File: src/rtl/arbiter8_rr.sv
// -----------------------------------------------------------------------------
// arbiter8_rr -- 8-way round-robin arbiter with hold-until-release grants.
//
// A two-state FSM (IDLE, GRANT) and a 3-bit round-robin pointer.
// In IDLE, the first active request at or above the pointer wins, wrapping
// 7 -> 0. The grant is presented one edge later and held until either:
//   - the grantee signals iRelease, or
//   - the grantee drops its request.
// The following edge clears the grant and moves the pointer past the grantee.
// A release edge never also arbitrates, so there is always at least one IDLE
// cycle between grants.
//
// Optional feature (macro ARB_TIMEOUT_EN):
//   An 8-bit grant-length counter forces a release after TIMEOUT grant cycles
//   and pulses oTimeout in the cycle the outputs clear. Without the macro the
//   counter is absent, oTimeout is constant 0 and grants are held
//   indefinitely.
//
// Parameters:
//   TIMEOUT    maximum grant length in cycles, legal range 2..255
//
// Ports:
//   iClk       clock, rising edge
//   iRst       asynchronous active-high reset
//   iReq[7:0]  request lines, one per requester
//   iRelease   current grantee is finished (only looked at in GRANT)
//   oGrant     registered one-hot grant, or all zero
//   oIdx       binary index of the grantee, 0 when idle
//   oValid     high whenever oGrant is non-zero
//   oTimeout   one-cycle pulse on a forced release
// -----------------------------------------------------------------------------
module arbiter8_rr #(
    parameter int TIMEOUT = 16
) (
    input  logic       iClk,
    input  logic       iRst,
    input  logic [7:0] iReq,
    input  logic       iRelease,
    output logic [7:0] oGrant,
    output logic [2:0] oIdx,
    output logic       oValid,
    output logic       oTimeout
);

    if (TIMEOUT < 2 || TIMEOUT > 255) begin : g_bad_timeout
        $error("arbiter8_rr: TIMEOUT must be in 2..255");
    end

    typedef enum logic {
        IDLE  = 1'b0,
        GRANT = 1'b1
    } state_t;

    state_t     state_q, state_d;
    logic [2:0] ptr_q, ptr_d;
    logic [7:0] grant_q, grant_d;
    logic [2:0] idx_q, idx_d;
    logic       valid_q, valid_d;

    // Rotate the requests so that bit 0 is the requester at ptr.
    // The lowest set bit of the rotated vector is then the winner's
    // offset from ptr.
    logic [15:0] req_dbl;
    logic [7:0]  req_rot;
    logic [2:0]  win_off;
    logic [2:0]  win_idx;
    logic [7:0]  win_onehot;

    assign req_dbl = {iReq, iReq};
    assign req_rot = req_dbl[ptr_q +: 8];

    always_comb begin
        win_off = 3'd0;
        // Scan downward so that the lowest set bit is the last assignment.
        for (int i = 7; i >= 0; i--) begin
            if (req_rot[i]) begin
                win_off = 3'(i);
            end
        end
    end

    // 3-bit addition wraps naturally modulo 8.
    assign win_idx    = ptr_q + win_off;
    assign win_onehot = 8'b1 << win_idx;

    // Voluntary release: explicit release, or the grantee dropped its request.
    logic release_req;
    assign release_req = iRelease | ~iReq[idx_q];

    // Forced release from the grant-length counter (always 0 when disabled).
    logic cnt_expired;

`ifdef ARB_TIMEOUT_EN
    localparam logic [7:0] CNT_LAST = 8'(TIMEOUT - 1);

    logic [7:0] cnt_q, cnt_d;
    logic       timeout_q, timeout_d;

    assign cnt_expired = (state_q == GRANT) && (cnt_q == CNT_LAST);

    always_comb begin
        // The counter sits at zero while idle, so it starts from zero on
        // entry to GRANT and counts completed grant cycles from there.
        cnt_d     = 8'd0;
        timeout_d = 1'b0;
        if (state_q == GRANT) begin
            cnt_d = cnt_q + 8'd1;
            // A voluntary release wins over a coincident timeout.
            timeout_d = cnt_expired & ~release_req;
        end
    end

    always_ff @(posedge iClk or posedge iRst) begin
        if (iRst) begin
            cnt_q     <= 8'd0;
            timeout_q <= 1'b0;
        end else begin
            cnt_q     <= cnt_d;
            timeout_q <= timeout_d;
        end
    end

    assign oTimeout = timeout_q;
`else
    assign cnt_expired = 1'b0;
    assign oTimeout    = 1'b0;
`endif

    always_comb begin
        state_d = state_q;
        ptr_d   = ptr_q;
        grant_d = grant_q;
        idx_d   = idx_q;
        valid_d = valid_q;
        unique case (state_q)
            IDLE: begin
                if (iReq != 8'd0) begin
                    state_d = GRANT;
                    grant_d = win_onehot;
                    idx_d   = win_idx;
                    valid_d = 1'b1;
                end
            end
            GRANT: begin
                if (release_req || cnt_expired) begin
                    state_d = IDLE;
                    ptr_d   = idx_q + 3'd1;
                    grant_d = 8'd0;
                    idx_d   = 3'd0;
                    valid_d = 1'b0;
                end
            end
            default: begin
                state_d = IDLE;
            end
        endcase
    end

    always_ff @(posedge iClk or posedge iRst) begin
        if (iRst) begin
            state_q <= IDLE;
            ptr_q   <= 3'd0;
            grant_q <= 8'd0;
            idx_q   <= 3'd0;
            valid_q <= 1'b0;
        end else begin
            state_q <= state_d;
            ptr_q   <= ptr_d;
            grant_q <= grant_d;
            idx_q   <= idx_d;
            valid_q <= valid_d;
        end
    end

    assign oGrant = grant_q;
    assign oIdx   = idx_q;
    assign oValid = valid_q;

endmodule

File: config.mk
export PLATFORM = asap7
export DESIGN_NAME = arbiter8_rr
export DESIGN_NICKNAME = d
export VERILOG_FILES = /design/src/rtl/arbiter8_rr.sv
export SDC_FILE = /design/constraint.sdc
export NUM_CORES = 1
export LEC_CHECK = 0
export ABC_AREA = 1
export BUFFER_PORTS_ARGS = -buffer_cell BUFx3_ASAP7_75t_R
export CAP_MARGIN = 30
export CORE_MARGIN = 2
export CORE_UTILIZATION = 40
export CORNER = BC
export DETAILED_ROUTE_END_ITERATION = 8
export GPL_TIMING_DRIVEN = 0
export SLEW_MARGIN = 20
export SYNTH_ARGS = -nofsm -noshare
export SYNTH_HDL_FRONTEND = slang
export SYNTH_SLANG_ARGS = --single-unit
File: constraint.sdc
# times in ps, capacitances in fF
create_clock -name iClk -period 330 [get_ports iClk]
set_input_delay 33 -clock iClk [delete_from_list [all_inputs] [get_ports iClk]]
set_output_delay 33 -clock iClk [all_outputs]
set_load 0.5 [all_outputs]
File: asap7_excerpts/config.mk
# Some lines of asap7/config.mk
# A value set with ?= is a default, which the design's own settings replace.
export DONT_USE_CELLS          = *x1p*_ASAP7* *xp*_ASAP7*
export DONT_USE_CELLS          += SDF* ICG*
export IO_PLACER_H             ?= M4
export IO_PLACER_V             ?= M5
export PLACE_DENSITY ?= 0.60
export MIN_ROUTING_LAYER       ?= M2
export MIN_CLK_ROUTING_LAYER   ?= M4
export MAX_ROUTING_LAYER       ?= M7
File: asap7_excerpts/tech.lef
# Some lines of asap7/lef/asap7_tech_1x_201209.lef
LAYER M2
  TYPE ROUTING ;
  DIRECTION HORIZONTAL ;
  WIDTH 0.018 ;
  PITCH 0.045 0.036 ;
END M2
LAYER M3
  TYPE ROUTING ;
  DIRECTION VERTICAL ;
  PITCH 0.036 ;
  WIDTH 0.018 ;
END M3
LAYER M4
  TYPE ROUTING ;
  DIRECTION HORIZONTAL ;
  PITCH 0.048 ;
  WIDTH 0.024 ;
END M4
LAYER M5
  TYPE ROUTING ;
  DIRECTION VERTICAL ;
  PITCH 0.048 ;
  WIDTH 0.024 ;
END M5
LAYER M6
  TYPE ROUTING ;
  DIRECTION HORIZONTAL ;
  PITCH 0.064 ;
  WIDTH 0.032 ;
END M6
LAYER M7
  TYPE ROUTING ;
  DIRECTION VERTICAL ;
  PITCH 0.064 ;
  WIDTH 0.032 ;
  TYPE ROUTING ;
  DIRECTION VERTICAL ;
END M7
# Some lines of asap7/lef/asap7sc7p5t_28_R_1x_220121a.lef
SITE asap7sc7p5t
  CLASS CORE ;
  SIZE 0.054 BY 0.270 ;
END asap7sc7p5t
File: asap7_excerpts/setRC.tcl
# Some lines of asap7/setRC.tcl
# kohm/um and fF/um, for estimates until the routed wires are extracted.
set_layer_rc -layer M2 -resistance 4.62311E-02 -capacitance 1.84542E-01
set_layer_rc -layer M3 -resistance 3.63251E-02 -capacitance 1.53955E-01
set_layer_rc -layer M4 -resistance 2.03083E-02 -capacitance 1.89434E-01
set_layer_rc -layer M5 -resistance 1.93005E-02 -capacitance 1.71593E-01
set_layer_rc -layer M6 -resistance 1.18619E-02 -capacitance 1.76146E-01
set_layer_rc -layer M7 -resistance 1.25311E-02 -capacitance 1.47030E-01
set_wire_rc -signal -resistance 3.23151E-02 -capacitance 1.73323E-01
set_wire_rc -clock -resistance 5.13971E-02 -capacitance 1.44549E-01
File: asap7_excerpts/cells.lib
/* An excerpt, not the whole library; the values are those that the flow read. Cells: for some kinds
   of gate, the type with the most instances after synthesis of the first run. It also covers part
   of the worst setup path after layout of the first run. Delay tables are given for some arcs of
   that path, cut to the rows and columns near its slews and loads. All files have the units and
   conditions of the first. Everything else is left out. */
/* asap7/lib/NLDM/asap7sc7p5t_AO_RVT_FF_nldm_211120.lib.gz */
library (asap7sc7p5t_AO_RVT_FF_nldm_211120) {
  delay_model : table_lookup;
  capacitive_load_unit (1,ff);
  leakage_power_unit : "1pW";
  time_unit : "1ps";
  voltage_unit : "1V";
  nom_temperature : 0;
  nom_voltage : 0.77;
  operating_conditions (PVT_0P77V_0C) {
    process : 1;
    temperature : 0;
    voltage : 0.77;
  }
  cell (AOI21x1_ASAP7_75t_R) {
    area : 0.11664;
    leakage_power () {
      value : 80.7926;
    }
    pin (Y) {
      direction : output;
      function : "(!A1 * !B) + (!A2 * !B)";
    }
    pin (A1) {
      direction : input;
      capacitance : 1.23979;
    }
    pin (A2) {
      direction : input;
      capacitance : 1.08977;
    }
    pin (B) {
      direction : input;
      capacitance : 1.24162;
    }
  }
}
/* asap7/lib/NLDM/asap7sc7p5t_INVBUF_RVT_FF_nldm_220122.lib.gz */
library (asap7sc7p5t_INVBUF_RVT_FF_nldm_211120) {
  lu_table_template (delay_template_7x7_x1) {
    variable_1 : input_net_transition;
    variable_2 : total_output_net_capacitance;
  }
  cell (BUFx12_ASAP7_75t_R) {
    area : 0.23328;
    pin (Y) {
      direction : output;
      function : "A";
      timing () {
        related_pin : "A";
        timing_sense : positive_unate;
        timing_type : combinational;
        cell_fall (delay_template_7x7_x1) {
          index_1 ("5, 10, 20, 40");
          index_2 ("11.52, 23.04, 46.08");
          values ( \
            "19.2806, 22.6037, 28.2339", \
            "20.9082, 24.2277, 29.864", \
            "24.3792, 27.6987, 33.3273", \
            "30.4647, 33.8486, 39.5086" \
          );
        }
      }
    }
    pin (A) {
      direction : input;
      capacitance : 1.33622;
    }
  }
  cell (INVx1_ASAP7_75t_R) {
    area : 0.04374;
    leakage_power () {
      value : 32.6162;
    }
    pin (Y) {
      direction : output;
      function : "!A";
      timing () {
        related_pin : "A";
        timing_sense : negative_unate;
        timing_type : combinational;
        cell_fall (delay_template_7x7_x1) {
          index_1 ("10, 20, 40, 80");
          index_2 ("0.72, 1.44");
          values ( \
            "5.91043, 7.93671", \
            "7.4414, 10.1602", \
            "9.35102, 13.0167", \
            "11.6061, 16.525" \
          );
        }
      }
    }
    pin (A) {
      direction : input;
      capacitance : 0.683716;
    }
  }
}
/* asap7/lib/NLDM/asap7sc7p5t_OA_RVT_FF_nldm_211120.lib.gz */
library (asap7sc7p5t_OA_RVT_FF_nldm_211120) {
  lu_table_template (delay_template_7x7_x1) {
    variable_1 : input_net_transition;
    variable_2 : total_output_net_capacitance;
  }
  cell (OAI21x1_ASAP7_75t_R) {
    area : 0.11664;
    leakage_power () {
      value : 91.5746;
    }
    pin (Y) {
      direction : output;
      function : "(!A1 * !A2) + (!B)";
      timing () {
        related_pin : "A2";
        timing_sense : negative_unate;
        timing_type : combinational;
        cell_rise (delay_template_7x7_x1) {
          index_1 ("10, 20");
          index_2 ("0.72, 1.44");
          values ( \
            "8.79694, 10.7015", \
            "10.6223, 12.7978" \
          );
        }
      }
    }
    pin (A1) {
      direction : input;
      capacitance : 1.23921;
    }
    pin (A2) {
      direction : input;
      capacitance : 1.07892;
    }
    pin (B) {
      direction : input;
      capacitance : 1.37889;
    }
  }
}
/* asap7/lib/NLDM/asap7sc7p5t_SIMPLE_RVT_FF_nldm_211120.lib.gz */
library (asap7sc7p5t_SIMPLE_RVT_FF_nldm_250407) {
  lu_table_template (delay_template_7x7) {
    variable_1 : input_net_transition;
    variable_2 : total_output_net_capacitance;
  }
  cell (AND3x1_ASAP7_75t_R) {
    area : 0.08748;
    pin (Y) {
      direction : output;
      function : "(A * B * C)";
      timing () {
        related_pin : "C";
        timing_sense : positive_unate;
        timing_type : combinational;
        cell_rise (delay_template_7x7) {
          index_1 ("5, 10, 20");
          index_2 ("1.44, 2.88");
          values ( \
            "19.7394, 24.1915", \
            "20.4043, 24.8589", \
            "21.6116, 26.0782" \
          );
        }
      }
    }
    pin (A) {
      direction : input;
      capacitance : 0.653322;
    }
    pin (B) {
      direction : input;
      capacitance : 0.612447;
    }
    pin (C) {
      direction : input;
      capacitance : 0.645417;
    }
  }
  cell (NAND2x1_ASAP7_75t_R) {
    area : 0.08748;
    cell_leakage_power : 73.0228;
    leakage_power () {
      value : 73.0228;
    }
    pin (Y) {
      direction : output;
      function : "(!A) + (!B)";
    }
    pin (A) {
      direction : input;
      capacitance : 1.07898;
    }
    pin (B) {
      direction : input;
      capacitance : 1.08055;
    }
  }
  cell (NOR2x2_ASAP7_75t_R) {
    area : 0.1458;
    pin (Y) {
      direction : output;
      function : "(!A * !B)";
      timing () {
        related_pin : "B";
        timing_sense : negative_unate;
        timing_type : combinational;
        cell_fall (delay_template_7x7) {
          index_1 ("10, 20, 40");
          index_2 ("2.88, 5.76, 11.52");
          values ( \
            "9.18673, 12.7118, 19.545", \
            "11.553, 15.7468, 22.679", \
            "14.6501, 20.1329, 28.7236" \
          );
        }
      }
    }
    pin (A) {
      direction : input;
      capacitance : 2.10831;
    }
    pin (B) {
      direction : input;
      capacitance : 2.22658;
    }
  }
  cell (XOR2x2_ASAP7_75t_R) {
    area : 0.16038;
    pin (Y) {
      direction : output;
      function : "(A * !B) + (!A * B)";
      timing () {
        related_pin : "B";
        timing_sense : non_unate;
        timing_type : combinational;
        cell_rise (delay_template_7x7) {
          index_1 ("10, 20, 40");
          index_2 ("1.44, 2.88");
          values ( \
            "25.3921, 28.0178", \
            "28.3523, 30.9757", \
            "32.7811, 35.3928" \
          );
        }
      }
    }
    pin (A) {
      direction : input;
      capacitance : 0.995826;
    }
    pin (B) {
      direction : input;
      capacitance : 1.08174;
    }
  }
}
/* asap7/lib/NLDM/asap7sc7p5t_SEQ_RVT_FF_nldm_220123.lib */
library (asap7sc7p5t_SEQ_RVT_FF_nldm_220123) {
  lu_table_template (delay_template_7x7) {
    variable_1 : input_net_transition;
    variable_2 : total_output_net_capacitance;
  }
  cell (DFFASRHQNx1_ASAP7_75t_R) {
    area : 0.37908;
    pin (QN) {
      direction : output;
      function : "IQN";
      timing () {
        related_pin : "CLK";
        timing_sense : non_unate;
        timing_type : rising_edge;
        cell_fall (delay_template_7x7) {
          index_1 ("20, 40, 80");
          index_2 ("1.44, 2.88");
          values ( \
            "44.7739, 51.0991", \
            "48.9207, 55.2367", \
            "54.4289, 60.7485" \
          );
        }
      }
    }
    pin (CLK) {
      direction : input;
      capacitance : 0.503152;
    }
    pin (D) {
      direction : input;
      capacitance : 0.623429;
    }
    pin (RESETN) {
      direction : input;
      capacitance : 0.802909;
    }
    pin (SETN) {
      direction : input;
      capacitance : 1.16446;
    }
    ff (IQN,IQNN) {
      clear : "!SETN";
      clocked_on : "CLK";
      next_state : "!D";
      preset : "!RESETN";
    }
  }
}
Word-level counts from Yosys, hierarchy flattened
Cells that the tools add are included.
Operators by class
  magnitude comparators: 1
  $add $sub $neg: 2
  bitwise gates (word level): 3
  mux-type cells: 22
  reductions and logical operators: 3
  eq/ne operators: 2
  shifts and indexed selects: 2
Operators with widths (number)
  3-bit two-way mux: 10
  8-bit two-way mux: 2
  8-bit one-hot mux with 2 select lines: 1
  16-bit by 4-bit variable part select with 8-bit output: 1
  8-bit nonzero test: 1
  1-bit by 3-bit left shift with 8-bit output (first input constant): 1
  3-bit one-hot mux with 2 select lines: 1
  1-bit two-way mux: 5
  3-bit by 4-bit less-than comparator with 1-bit output (second input constant): 1
  1-bit one-hot mux with 2 select lines: 2
  2-bit AND reduction: 2
  3-bit by 1-bit adder with 3-bit output (second input constant): 1
  3-bit adder: 1
  1-bit binary-select mux with 3-bit select: 1
  2-bit by 1-bit != test with 1-bit output (second input constant): 1
  2-bit != test (second input constant): 1
  1-bit inverter: 2
  1-bit OR: 1
Storage, ports and cells
  logic and storage cells: 40
  output and inout port bits: 13
  register bits after elaboration: 16
  bits of input ports: 11

Longest topological paths before layout
Gate-level depths: netlist of the first run.
  word-level depth: 13
  depth in mapped cells: 17
  mapped depth without buffers: 16

Worst setup path after synthesis of the first run
No wires, ideal clock.
  path type: register to register
  from: reg ptr_q[0]
  to: reg grant_q[5], in the netlist oGrant[5]
  path buffers: 2
  library setup time: 15.1 ps
  cell stages (with the launch flop): 18
  data required time: 314.9 ps
  path slack: 12.9 ps
  clock period less this slack: 317.1 ps
  arrival time: 301.9 ps
  cells stage by stage: DFFASRHQNx1 -> BUFx12f -> INVx8 -> NAND2x1 -> AOI21x1 -> OAI21x1 -> NAND2x1 -> INVx1 -> NAND2x1 -> NOR2x1 -> OA21x2 -> BUFx6f -> FAx1 -> XOR2x2 -> OA21x2 -> NOR2x2 -> AO21x2 -> OAI21x1
On the way
  longest elaborated chain between the ends: 13
RTL lines
  start, declared: RTL line 55  | logic [2:0] ptr_q, ptr_d;
  start signal, assigned: RTL line 168  | ptr_q <= ptr_d;
  16-bit by 4-bit variable part select with 8-bit output: RTL line 70  | assign req_rot = req_dbl[ptr_q +: 8];
  3-bit two-way mux (8 in series): RTL line 76  | if (req_rot[i]) begin
  3-bit adder (*): RTL line 83  | assign win_idx = ptr_q + win_off;
  1-bit by 3-bit left shift with 8-bit output (*): RTL line 84  | assign win_onehot = 8'b1 << win_idx;
  8-bit two-way mux (*): RTL line 137  | if (iReq != 8'd0) begin
  8-bit one-hot mux with 2 select lines (*): RTL line 135  | unique case (state_q)
  end signal, assigned: RTL line 169  | grant_q <= grant_d;
  end, declared: RTL line 56  | logic [7:0] grant_q, grant_d;
Every way passes the cells marked *; elsewhere a longest branch is shown, timed or not. The select of a mux whose other input is x is not followed.
A chain may end at the register's enable or synchronous reset.

Worst setup path in the final report of the first run
  from: reg ptr_q[0]
  to: reg grant_q[7], in the netlist oGrant[7]
The elaborated chain is that of the path after synthesis.

Use of the excerpt's cells after synthesis of the first run
Cells by type
  NAND2x1: number 51, total area 4.461 um^2
  INVx1: number 34, total area 1.487 um^2
  OAI21x1: number 29, total area 3.383 um^2
  AOI21x1: number 28, total area 3.266 um^2
  DFFASRHQNx1: number 16, total area 6.065 um^2
  XOR2x2: number 4, total area 0.642 um^2
  AND3x1: number 3, total area 0.262 um^2
  NOR2x2: number 2, total area 0.292 um^2
  other types (26): number 64, total area 7.130 um^2
  all cells: number 231, total area 26.988 um^2

Worst setup path after layout of the first run, arc by arc
Extracted parasitics: loads include the wires, and delays are computed at the effective capacitance, not at the whole load.
Start of the path
  path type: register to register
  launch clock arrival: 32.1 ps
Arc by arc
  DFFASRHQNx1: pins CLK -> QN, edges rise -> fall, wire delay to the input 0.0 ps, slew at the input 20.3 ps, load 1.54 fF, cell delay 45.2 ps
  BUFx12: pins A -> Y, edges fall -> fall, wire delay to the input 0.2 ps, slew at the input 19.8 ps, load 18.70 fF, cell delay 24.8 ps
  BUFx6f: pins A -> Y, edges fall -> fall, wire delay to the input 4.2 ps, slew at the input 21.0 ps, load 6.43 fF, cell delay 18.4 ps
  NAND2x2: pins A -> Y, edges fall -> rise, wire delay to the input 0.6 ps, slew at the input 9.6 ps, load 2.02 fF, cell delay 10.0 ps
  AND3x1: pins C -> Y, edges rise -> rise, wire delay to the input 0.1 ps, slew at the input 11.6 ps, load 2.56 fF, cell delay 23.9 ps
  OAI21x1: pins A1 -> Y, edges rise -> fall, wire delay to the input 0.4 ps, slew at the input 20.2 ps, load 1.15 fF, cell delay 8.7 ps
  NAND2x1: pins B -> Y, edges fall -> rise, wire delay to the input 0.1 ps, slew at the input 15.0 ps, load 2.86 fF, cell delay 15.4 ps
  INVx1: pins A -> Y, edges rise -> fall, wire delay to the input 0.3 ps, slew at the input 23.1 ps, load 1.29 fF, cell delay 10.0 ps
  OAI21x1: pins A1 -> Y, edges fall -> rise, wire delay to the input 0.1 ps, slew at the input 12.1 ps, load 1.16 fF, cell delay 10.8 ps
  AOI21x1: pins A2 -> Y, edges rise -> fall, wire delay to the input 0.1 ps, slew at the input 13.6 ps, load 2.28 fF, cell delay 10.8 ps
  NOR3x1: pins A -> Y, edges fall -> rise, wire delay to the input 0.2 ps, slew at the input 20.6 ps, load 2.97 fF, cell delay 17.0 ps
  FAx1: pins A -> CON, edges rise -> fall, wire delay to the input 0.3 ps, slew at the input 25.2 ps, load 1.55 fF, cell delay 18.6 ps
  XOR2x2: pins B -> Y, edges fall -> rise, wire delay to the input 0.2 ps, slew at the input 26.1 ps, load 2.03 fF, cell delay 30.7 ps
  OA21x2: pins B -> Y, edges rise -> rise, wire delay to the input 0.1 ps, slew at the input 11.3 ps, load 2.25 fF, cell delay 18.8 ps
  NOR2x2: pins B -> Y, edges rise -> fall, wire delay to the input 0.1 ps, slew at the input 11.1 ps, load 3.01 fF, cell delay 9.4 ps
  AO21x2: pins B -> Y, edges fall -> fall, wire delay to the input 0.5 ps, slew at the input 14.5 ps, load 5.43 fF, cell delay 26.2 ps
  OAI21x1: pins A2 -> Y, edges fall -> rise, wire delay to the input 0.5 ps, slew at the input 19.0 ps, load 1.00 fF, cell delay 11.2 ps
End of the path
  arrival time: 350.0 ps
  data required time: 349.4 ps
  path slack: -0.7 ps

==> results of run 1 <==
==> metal layers <==
metal	GRT usage, %	vias to the layer above
M2	11.11	1131
M6	0	0
M7	0	-
M3	9.941	89
M4	0.7700	20
M5	1.445	0
M1	-	837
==> cells in the final DEF, fill, tap and decap left out, types with 3 or more instances in the layout <==
master / netlist / routed
OAI21x1: 29 / 29
NOR2x1: 12 / 12
BUFx6f: 3 / 6
INVx1: 34 / 32
XOR2x2: 4 / 4
AND3x1: 3 / 3
TIEHIx1: 1 / 16
AO21x1: 7 / 7
NAND2x2: 4 / 15
NAND3x1: 3 / 3
AOI21x1: 28 / 28
OA21x2: 5 / 5
BUFx2: 2 / 5
NAND2x1: 51 / 40
DFFASRHQNx1: 16 / 16
AND2x2: 3 / 3
BUFx3: 3 / 36
INVx2: 3 / 5
==> stage by stage <==
stage | hold slack, ps | setup WS (ps) | std cells | util, %
after floorplan | 40.01 | 12.91 | 246 | -
after global placement | 44.75 | -10.44 | 326 | 48.96
after detailed placement | 45.26 | -9.910 | 326 | 48.96
after CTS | 18.83 | 0.6025 | 340 | 52.11
after global routing | 20.29 | -11.18 | 347 | 53.57
final | 19.15 | -0.6637 | 347 | 53.57
==> flip-flops by register name (all words and copies together) (netlist names) <==
register  count
state_q       1
ptr_q         3
oIdx          3
oGrant        8
oValid        1
==> cell usage after synthesis, types with 2 or more instances <==
| master | instances |
|---|---|
| NAND2x1 | 51 |
| INVx1 | 34 |
| OAI21x1 | 29 |
| AOI21x1 | 28 |
| DFFASRHQNx1 | 16 |
| NOR2x1 | 12 |
| AO21x1 | 7 |
| OA21x2 | 5 |
| NAND2x2 | 4 |
| XOR2x2 | 4 |
| AND2x2 | 3 |
| AND3x1 | 3 |
| BUFx3 | 3 |
| BUFx6f | 3 |
| INVx2 | 3 |
| NAND3x1 | 3 |
| AO221x1 | 2 |
| BUFx12f | 2 |
| BUFx2 | 2 |
| NOR2x2 | 2 |
| NOR3x1 | 2 |
==> how the worst max path moves through the flow <==
stage | startpoint | to | slack, ps | cells after the start
6_report | ptr_q[0] | oGrant[7] | -0.7 | 16
5_1_grt | ptr_q[0] | oGrant[5] | -11 | 17
4_1_cts | ptr_q[0] | oGrant[7] | 0.6 | 17
3_5_place_dp | ptr_q[0] | oGrant[7] | -10 | 16
3_3_place_gp | ptr_q[0] | oGrant[7] | -10 | 16
2_1_floorplan | ptr_q[0] | oGrant[5] | 13 | 17
==> worst register-to-register path, stage by stage (launching register included) <==
cell and delay [ps]:
DFFASRHQNx1 45, BUFx12 25, BUFx6f 23, NAND2x2 11, AND3x1 24, OAI21x1 9
NAND2x1 15, INVx1 10, OAI21x1 11, AOI21x1 11, NOR3x1 17, FAx1 19
XOR2x2 31, OA21x2 19, NOR2x2 9, AO21x2 27, OAI21x1 12
==> kinds of logic (layout without fill, tap and decap cells) <==
family,count (synthesis),after routing,synth area share [%]
AOI/OAI and AO/OA,76,76,32.14
and+or+nand+nor,83,83,29.71
buffers and inverters,49,92,12.21
adders and majority gates,1,1,0.7563
other,2,17,0.3241
xor gates and xnor gates,4,4,2.377
DFF,16,16,22.47
==> power groups by stage <==
stage	combinational [µW]	clock, µW	sequential (µW)
after floorplan	780	0	116
after global placement	866	0	120
after detailed placement	868	0	120
after CTS	957	50.0	117
after global routing	1050	52.3	118
final	1010	49.2	117
==> cell type report <==
cell class / instances / area (µm²) / area share (%)
Multi-Input combinational cell: 164 / 18.18 / 53.15
Tap cell: 58 / 1.691 / 4.945
Buffer: 10 / 1.312 / 3.836
Clock buffer: 4 / 0.3937 / 1.151
Sequential cell: 16 / 6.065 / 17.73
Inverter: 38 / 1.881 / 5.499
Timing Repair Buffer: 39 / 3.849 / 11.25
Tie cell: 17 / 0.7436 / 2.174
Timing Repair inverter: 1 / 0.08748 / 0.2558
==> timing repair <==
action                     CTS  global route
setup endpoints to repair    8             8
setup buffers               11             5
gates resized for setup     11             6
gates cloned                 0             2
pin swaps                   13            11
hold endpoints to repair     0             0
==> impl_metrics.toml, run 1 <==
[power]
switching_power_uw = 615.2
swShare_pct = 52.49
internal-power_uw = 556.8
p_comb_share_pct = 85.9
irDropWorstVdd_mv = 6.833
powerDensity_nw_per_um2 = 34270
seqPwrFrac_pct = 9.9
power_uw = 1172
p_clk_share_pct = 4.2
p_leak_uw = 0.01928

[sta]
min_period_over_period_pct = 100.2
fin_ws_ps = -0.6637
fin_tns_setup_ps = -0.6637
setup-violations-final = 1
fin_crit_ps = 330.7
fin_skew_ps = 1.943
slew_headroom_pct = 69.36
final_max_slew_viol_count = 0
clock.fmax_mhz = 3024
rsz0062_at_grt = "true"
tightest_slew_ps = 98.04
timing_hold_violations_final = 0

[floorplanning]
start_util_pct = 42.27
fp.dieH_um = 12.21
rows = 29
ios = 24
coreArea_um2 = 63.85
die_w_um = 12.21
die_area_um2 = 149.2

[route]
route.m4.wl_um = 39
vias_per_cell = 5.986
drc = 0
vias = 2077
dr.pass1.iters = 2
drtAntennaViolNets = 0
wl_m2_um = 230
wirelength_um = 580
wl_m3_um = 289
wire_per_inst_um = 1.671
maxUsedRoutingLayer = "M5"
drt_iter0_markers = 31

[placed_design]
port_buffers = 22
post-dp-hpwl_um = 455.1
place.gp.congestion = 0.5483
postPlaceCellArea_um2 = 31.26

[cells_and_area]
final_nets = 302
num-fill-cells = 374
final_area_um2 = 34.20
final_layout_size_suffix_gt1_share_pct = 31.49
antenna_cells = 0
syn_to_final_growth_pct = 26.74

[status]
outcome = "finished, violations left"
violations = "setup timing"

[logic_synthesis]
yosysSeqAreaShare_pct = 22.47
synthDistinctLibCells = 34
async_reset_ff_share_pct = 100.0
synthCells = 231
ys.flop_type = "DFFASRHQNx1"
ys_warn_count = 1
avgSynthCellArea_um2 = 0.1168
synth_top_cell_area_share_pct = 22.47
synth_area_um2 = 26.99
yosys.area.top_type = "DFFASRHQNx1"
ys_ff_latch = 16
synth_top_cells_by_area = "DFFASRHQNx1 (22%), NAND2x1 (17%), OAI21x1 (13%)"

[grt]
grt_pass1_vias = 1946
track_usage_pct = 4.834
grt_max_degree = 17
overflow = 0
grt_pass1_wl_um = 961

[critical_path]
crit_chain = "BUFx12 -> BUFx6f -> NAND2x2 -> AND3x1 -> OAI21x1 -> NAND2x1 -> INVx1 -> OAI21x1 -> AOI21x1 -> NOR3x1 -> FAx1 -> XOR2x2 -> OA21x2 -> NOR2x2 -> AO21x2 -> OAI21x1"
crit_path_frequent_cell = "OAI21x1"
endpoint_kind = "flip-flop"
cp_slowest_cell = "DFFASRHQNx1"
max_stage_delay_ps = 45
r2r-start = "ptr_q[0]"
cp_max_fo = 7
r2r_end = "oGrant[7]"
worstSetupPathType = "flip-flop to flip-flop"
critPathLaunchType = "flip-flop"
crit_buf_inv = 3
cp.arrival_ps = 350
path_delay_family = "compound AO/OA/AOI/OAI gates"
r2r_slack_ps = -0.7
reg2regPathDepth = 16
critPathRequiredTime_ps = 349

[clock_tree]
cts_buffer_depth = 2
clockRootBuffer = "BUFx2"
cts_made_buffers = 3
htree_levels = 1
clkTransAtPathRegs_ps = 20
tritoncts = "done"
insertion_delay_ps = 32
ctsHoldBuffers = 0
cts_sinks = 16

[run]
max_cap_viol_count = 0

[worst_hold_path]
hold_path_class = "input port to async pin"
(Power assumes the default switching activity.)
==> run 2: changes to the inputs <==
--- a/config.mk
+++ b/config.mk
@@ -12,7 +12,6 @@
 export CORE_UTILIZATION = 40
 export CORNER = BC
 export DETAILED_ROUTE_END_ITERATION = 8
-export GPL_TIMING_DRIVEN = 0
 export SLEW_MARGIN = 20
 export SYNTH_ARGS = -nofsm -noshare
 export SYNTH_HDL_FRONTEND = slang
==> constraint.sdc (replaced) <==
# times in ps, capacitances in fF
create_clock -name iClk -period 330 [get_ports iClk]
set_input_delay 49.5 -clock iClk [delete_from_list [all_inputs] [get_ports iClk]]
set_output_delay 49.5 -clock iClk [all_outputs]
set_load 0.5 [all_outputs]
==> run 2 against run 1 <==
Highest routed layer unchanged. Non-clock buffer count decreased by 11. Count of clock-buffer cells in the layout unchanged. The flow now finishes without violations. Core utilization decreased by 3.0 points. Critical endpoint unchanged. Register-to-register slack improved by 3 ps. Via count decreased by 1.4%. Die area unchanged. Total power decreased by 10%. Sequential share of layout area increased by 1.0 points. Clock skew increased by 0.76 ps.
==> impl_metrics.toml, run 2 (synthesized netlist as in run 1, its figures left out) <==
[cells_and_area]
seq_area_um2 = 6.065
num-fill-cells = 380
final_layout_size_suffix_gt1_share_pct = 26.35
layout_common_cells = "NAND2x1 (46), INVx1 (33), BUFx3 (33)"
final_common_cell = "NAND2x1"
syn_to_final_growth_pct = 19.66
multi_input_area_um2 = 17.95
antenna_cells = 0
final_nets = 290
fin_util_pct = 50.58
final_area_um2 = 32.29
largest_reg_flops = 8

[critical_path]
worstSetupPathType = "flip-flop to flip-flop"
path_delay_family = "compound AO/OA/AOI/OAI gates"
crit_chain = "INVx3 -> AOI21x1 -> NOR2x1 -> NAND2x1 -> NAND2x1 -> INVx1 -> OAI21x1 -> AOI21x1 -> NOR3x1 -> FAx1 -> XOR2x2 -> OA21x2 -> NOR2x2 -> AO21x2 -> OAI21x1"
cp_slowest_cell = "DFFASRHQNx1"
max_stage_delay_ps = 56
crit_buf_inv = 2
cp.arrival_ps = 348
critPathRequiredTime_ps = 350
r2r-start = "ptr_q[1]"
critPathLaunchType = "flip-flop"
endpoint_kind = "flip-flop"
cp_max_fo = 13
reg2regPathDepth = 15
cp_num_cells = 15
r2r_end = "oGrant[7]"
r2r_slack_ps = 2

[sta]
timing_hold_violations_final = 0
final_max_slew_viol_count = 0
min_period_over_period_pct = 99.30
setup-violations-final = 0
fin_skew_ps = 2.702
clock.fmax_mhz = 3052
tightest_slew_ps = 102.5
rsz0062_at_grt = "true"
slew_headroom_pct = 67.96
fin_crit_ps = 327.7
fin_tns_setup_ps = 0

[placed_design]
postPlaceCellArea_um2 = 30.73
post-dp-hpwl_um = 465.5
port_buffers = 22
place.gp.congestion = 0.5607

[power]
switching_power_uw = 582.9
seqPwrFrac_pct = 11.2
p_leak_uw = 0.01749
irDropWorstVdd_mv = 6.531
internal-power_uw = 467.6
powerDensity_nw_per_um2 = 32530
p_comb_share_pct = 84.0
swShare_pct = 55.49
p_clk_share_pct = 4.8

[route]
drc = 0
vias = 2047
drt_iter0_markers = 33
wirelength_um = 564
drtAntennaViolNets = 0
vias_per_cell = 6.110
dr.pass1.iters = 4
wire_per_inst_um = 1.684

[clock_tree]
clockRootBuffer = "BUFx2"
cts_made_buffers = 3
htree_levels = 1
insertion_delay_ps = 33
cts_buffer_depth = 2
clkTransAtPathRegs_ps = 22
cts_sinks = 16
tritoncts = "done"

[floorplanning]
rows = 29
ios = 24
start_util_pct = 42.27
coreArea_um2 = 63.85
fp.dieH_um = 12.21
die_area_um2 = 149.2
die_w_um = 12.21

[grt]
grt_pass1_vias = 1897
track_usage_pct = 4.709
grt_max_degree = 18
grt_pass1_wl_um = 933
overflow = 0

[worst_hold_path]
hold_path_class = "input port to async pin"

[run]
max_cap_viol_count = 0

[status]
outcome = "finished, final reports clean"
## run 2: worst max-delay path by stage
stage | from | endpoint | slack, ps
after floorplan | ptr_q[0] | oGrant[5] | 13
after global placement | ptr_q[0] | oGrant[7] | -0.3
after detailed placement | ptr_q[0] | oGrant[5] | -3
after CTS | ptr_q[0] | oGrant[4] | 0.7
after global routing | ptr_q[0] | oGrant[4] | -9
final | ptr_q[1] | oGrant[7] | 2
## run 2: area by class of cell
type                       count  share of cell area (%)
clock buffer                   4                   1.219
inverter                      38                   5.688
multi-input combinational    164                   55.58
sequential                    16                   18.78
tap                           58                   5.237
tie                           17                   2.302
timing repair buffer          38                   11.20
## run 2: repair_timing
item | CTS | global route
pin swaps | 4 | 9
endpoints found under the setup margin | 8 | 8
hold buffers | 0 | 0
setup buffers | 2 | 5
gates resized for setup | 1 | 7
## run 2: stage by stage
stage / power (µW) / hold slack, ps / std cells / worst slack (ps)
after global routing: 1097 / 38.90 / 335 / -8.745
after CTS: 1019 / 35.96 / 330 / 0.7428
after global placement: 955.3 / 45.35 / 324 / -0.2943
after floorplan: 895.7 / 40.10 / 246 / 12.91
final: 1051 / 35.85 / 335 / 2.299
after detailed placement: 957.2 / 44.90 / 324 / -3.369
## run 2: power groups by stage
stage | registers (µW) | clock network (µW) | logic (µW)
6_report | 118 | 50.5 | 882
2_1_floorplan | 116 | 0 | 780
4_1_cts | 119 | 51.2 | 850
3_5_place_dp | 120 | 0 | 837
5_1_grt | 120 | 53.0 | 925
3_3_place_gp | 120 | 0 | 835
## run 2: metal layers
| layer | vias to the layer above | global-route usage, % | routed length [µm] |
|---|---|---|---|
| M1 | 813 | - | - |
| M2 | 1138 | 11.05 | 235 |
| M3 | 76 | 9.617 | 280 |
| M4 | 20 | 0.7435 | 28 |
| M5 | 0 | 1.226 | 20 |
| M6 | 0 | 0 | 0 |
| M7 | - | 0 | 0 |
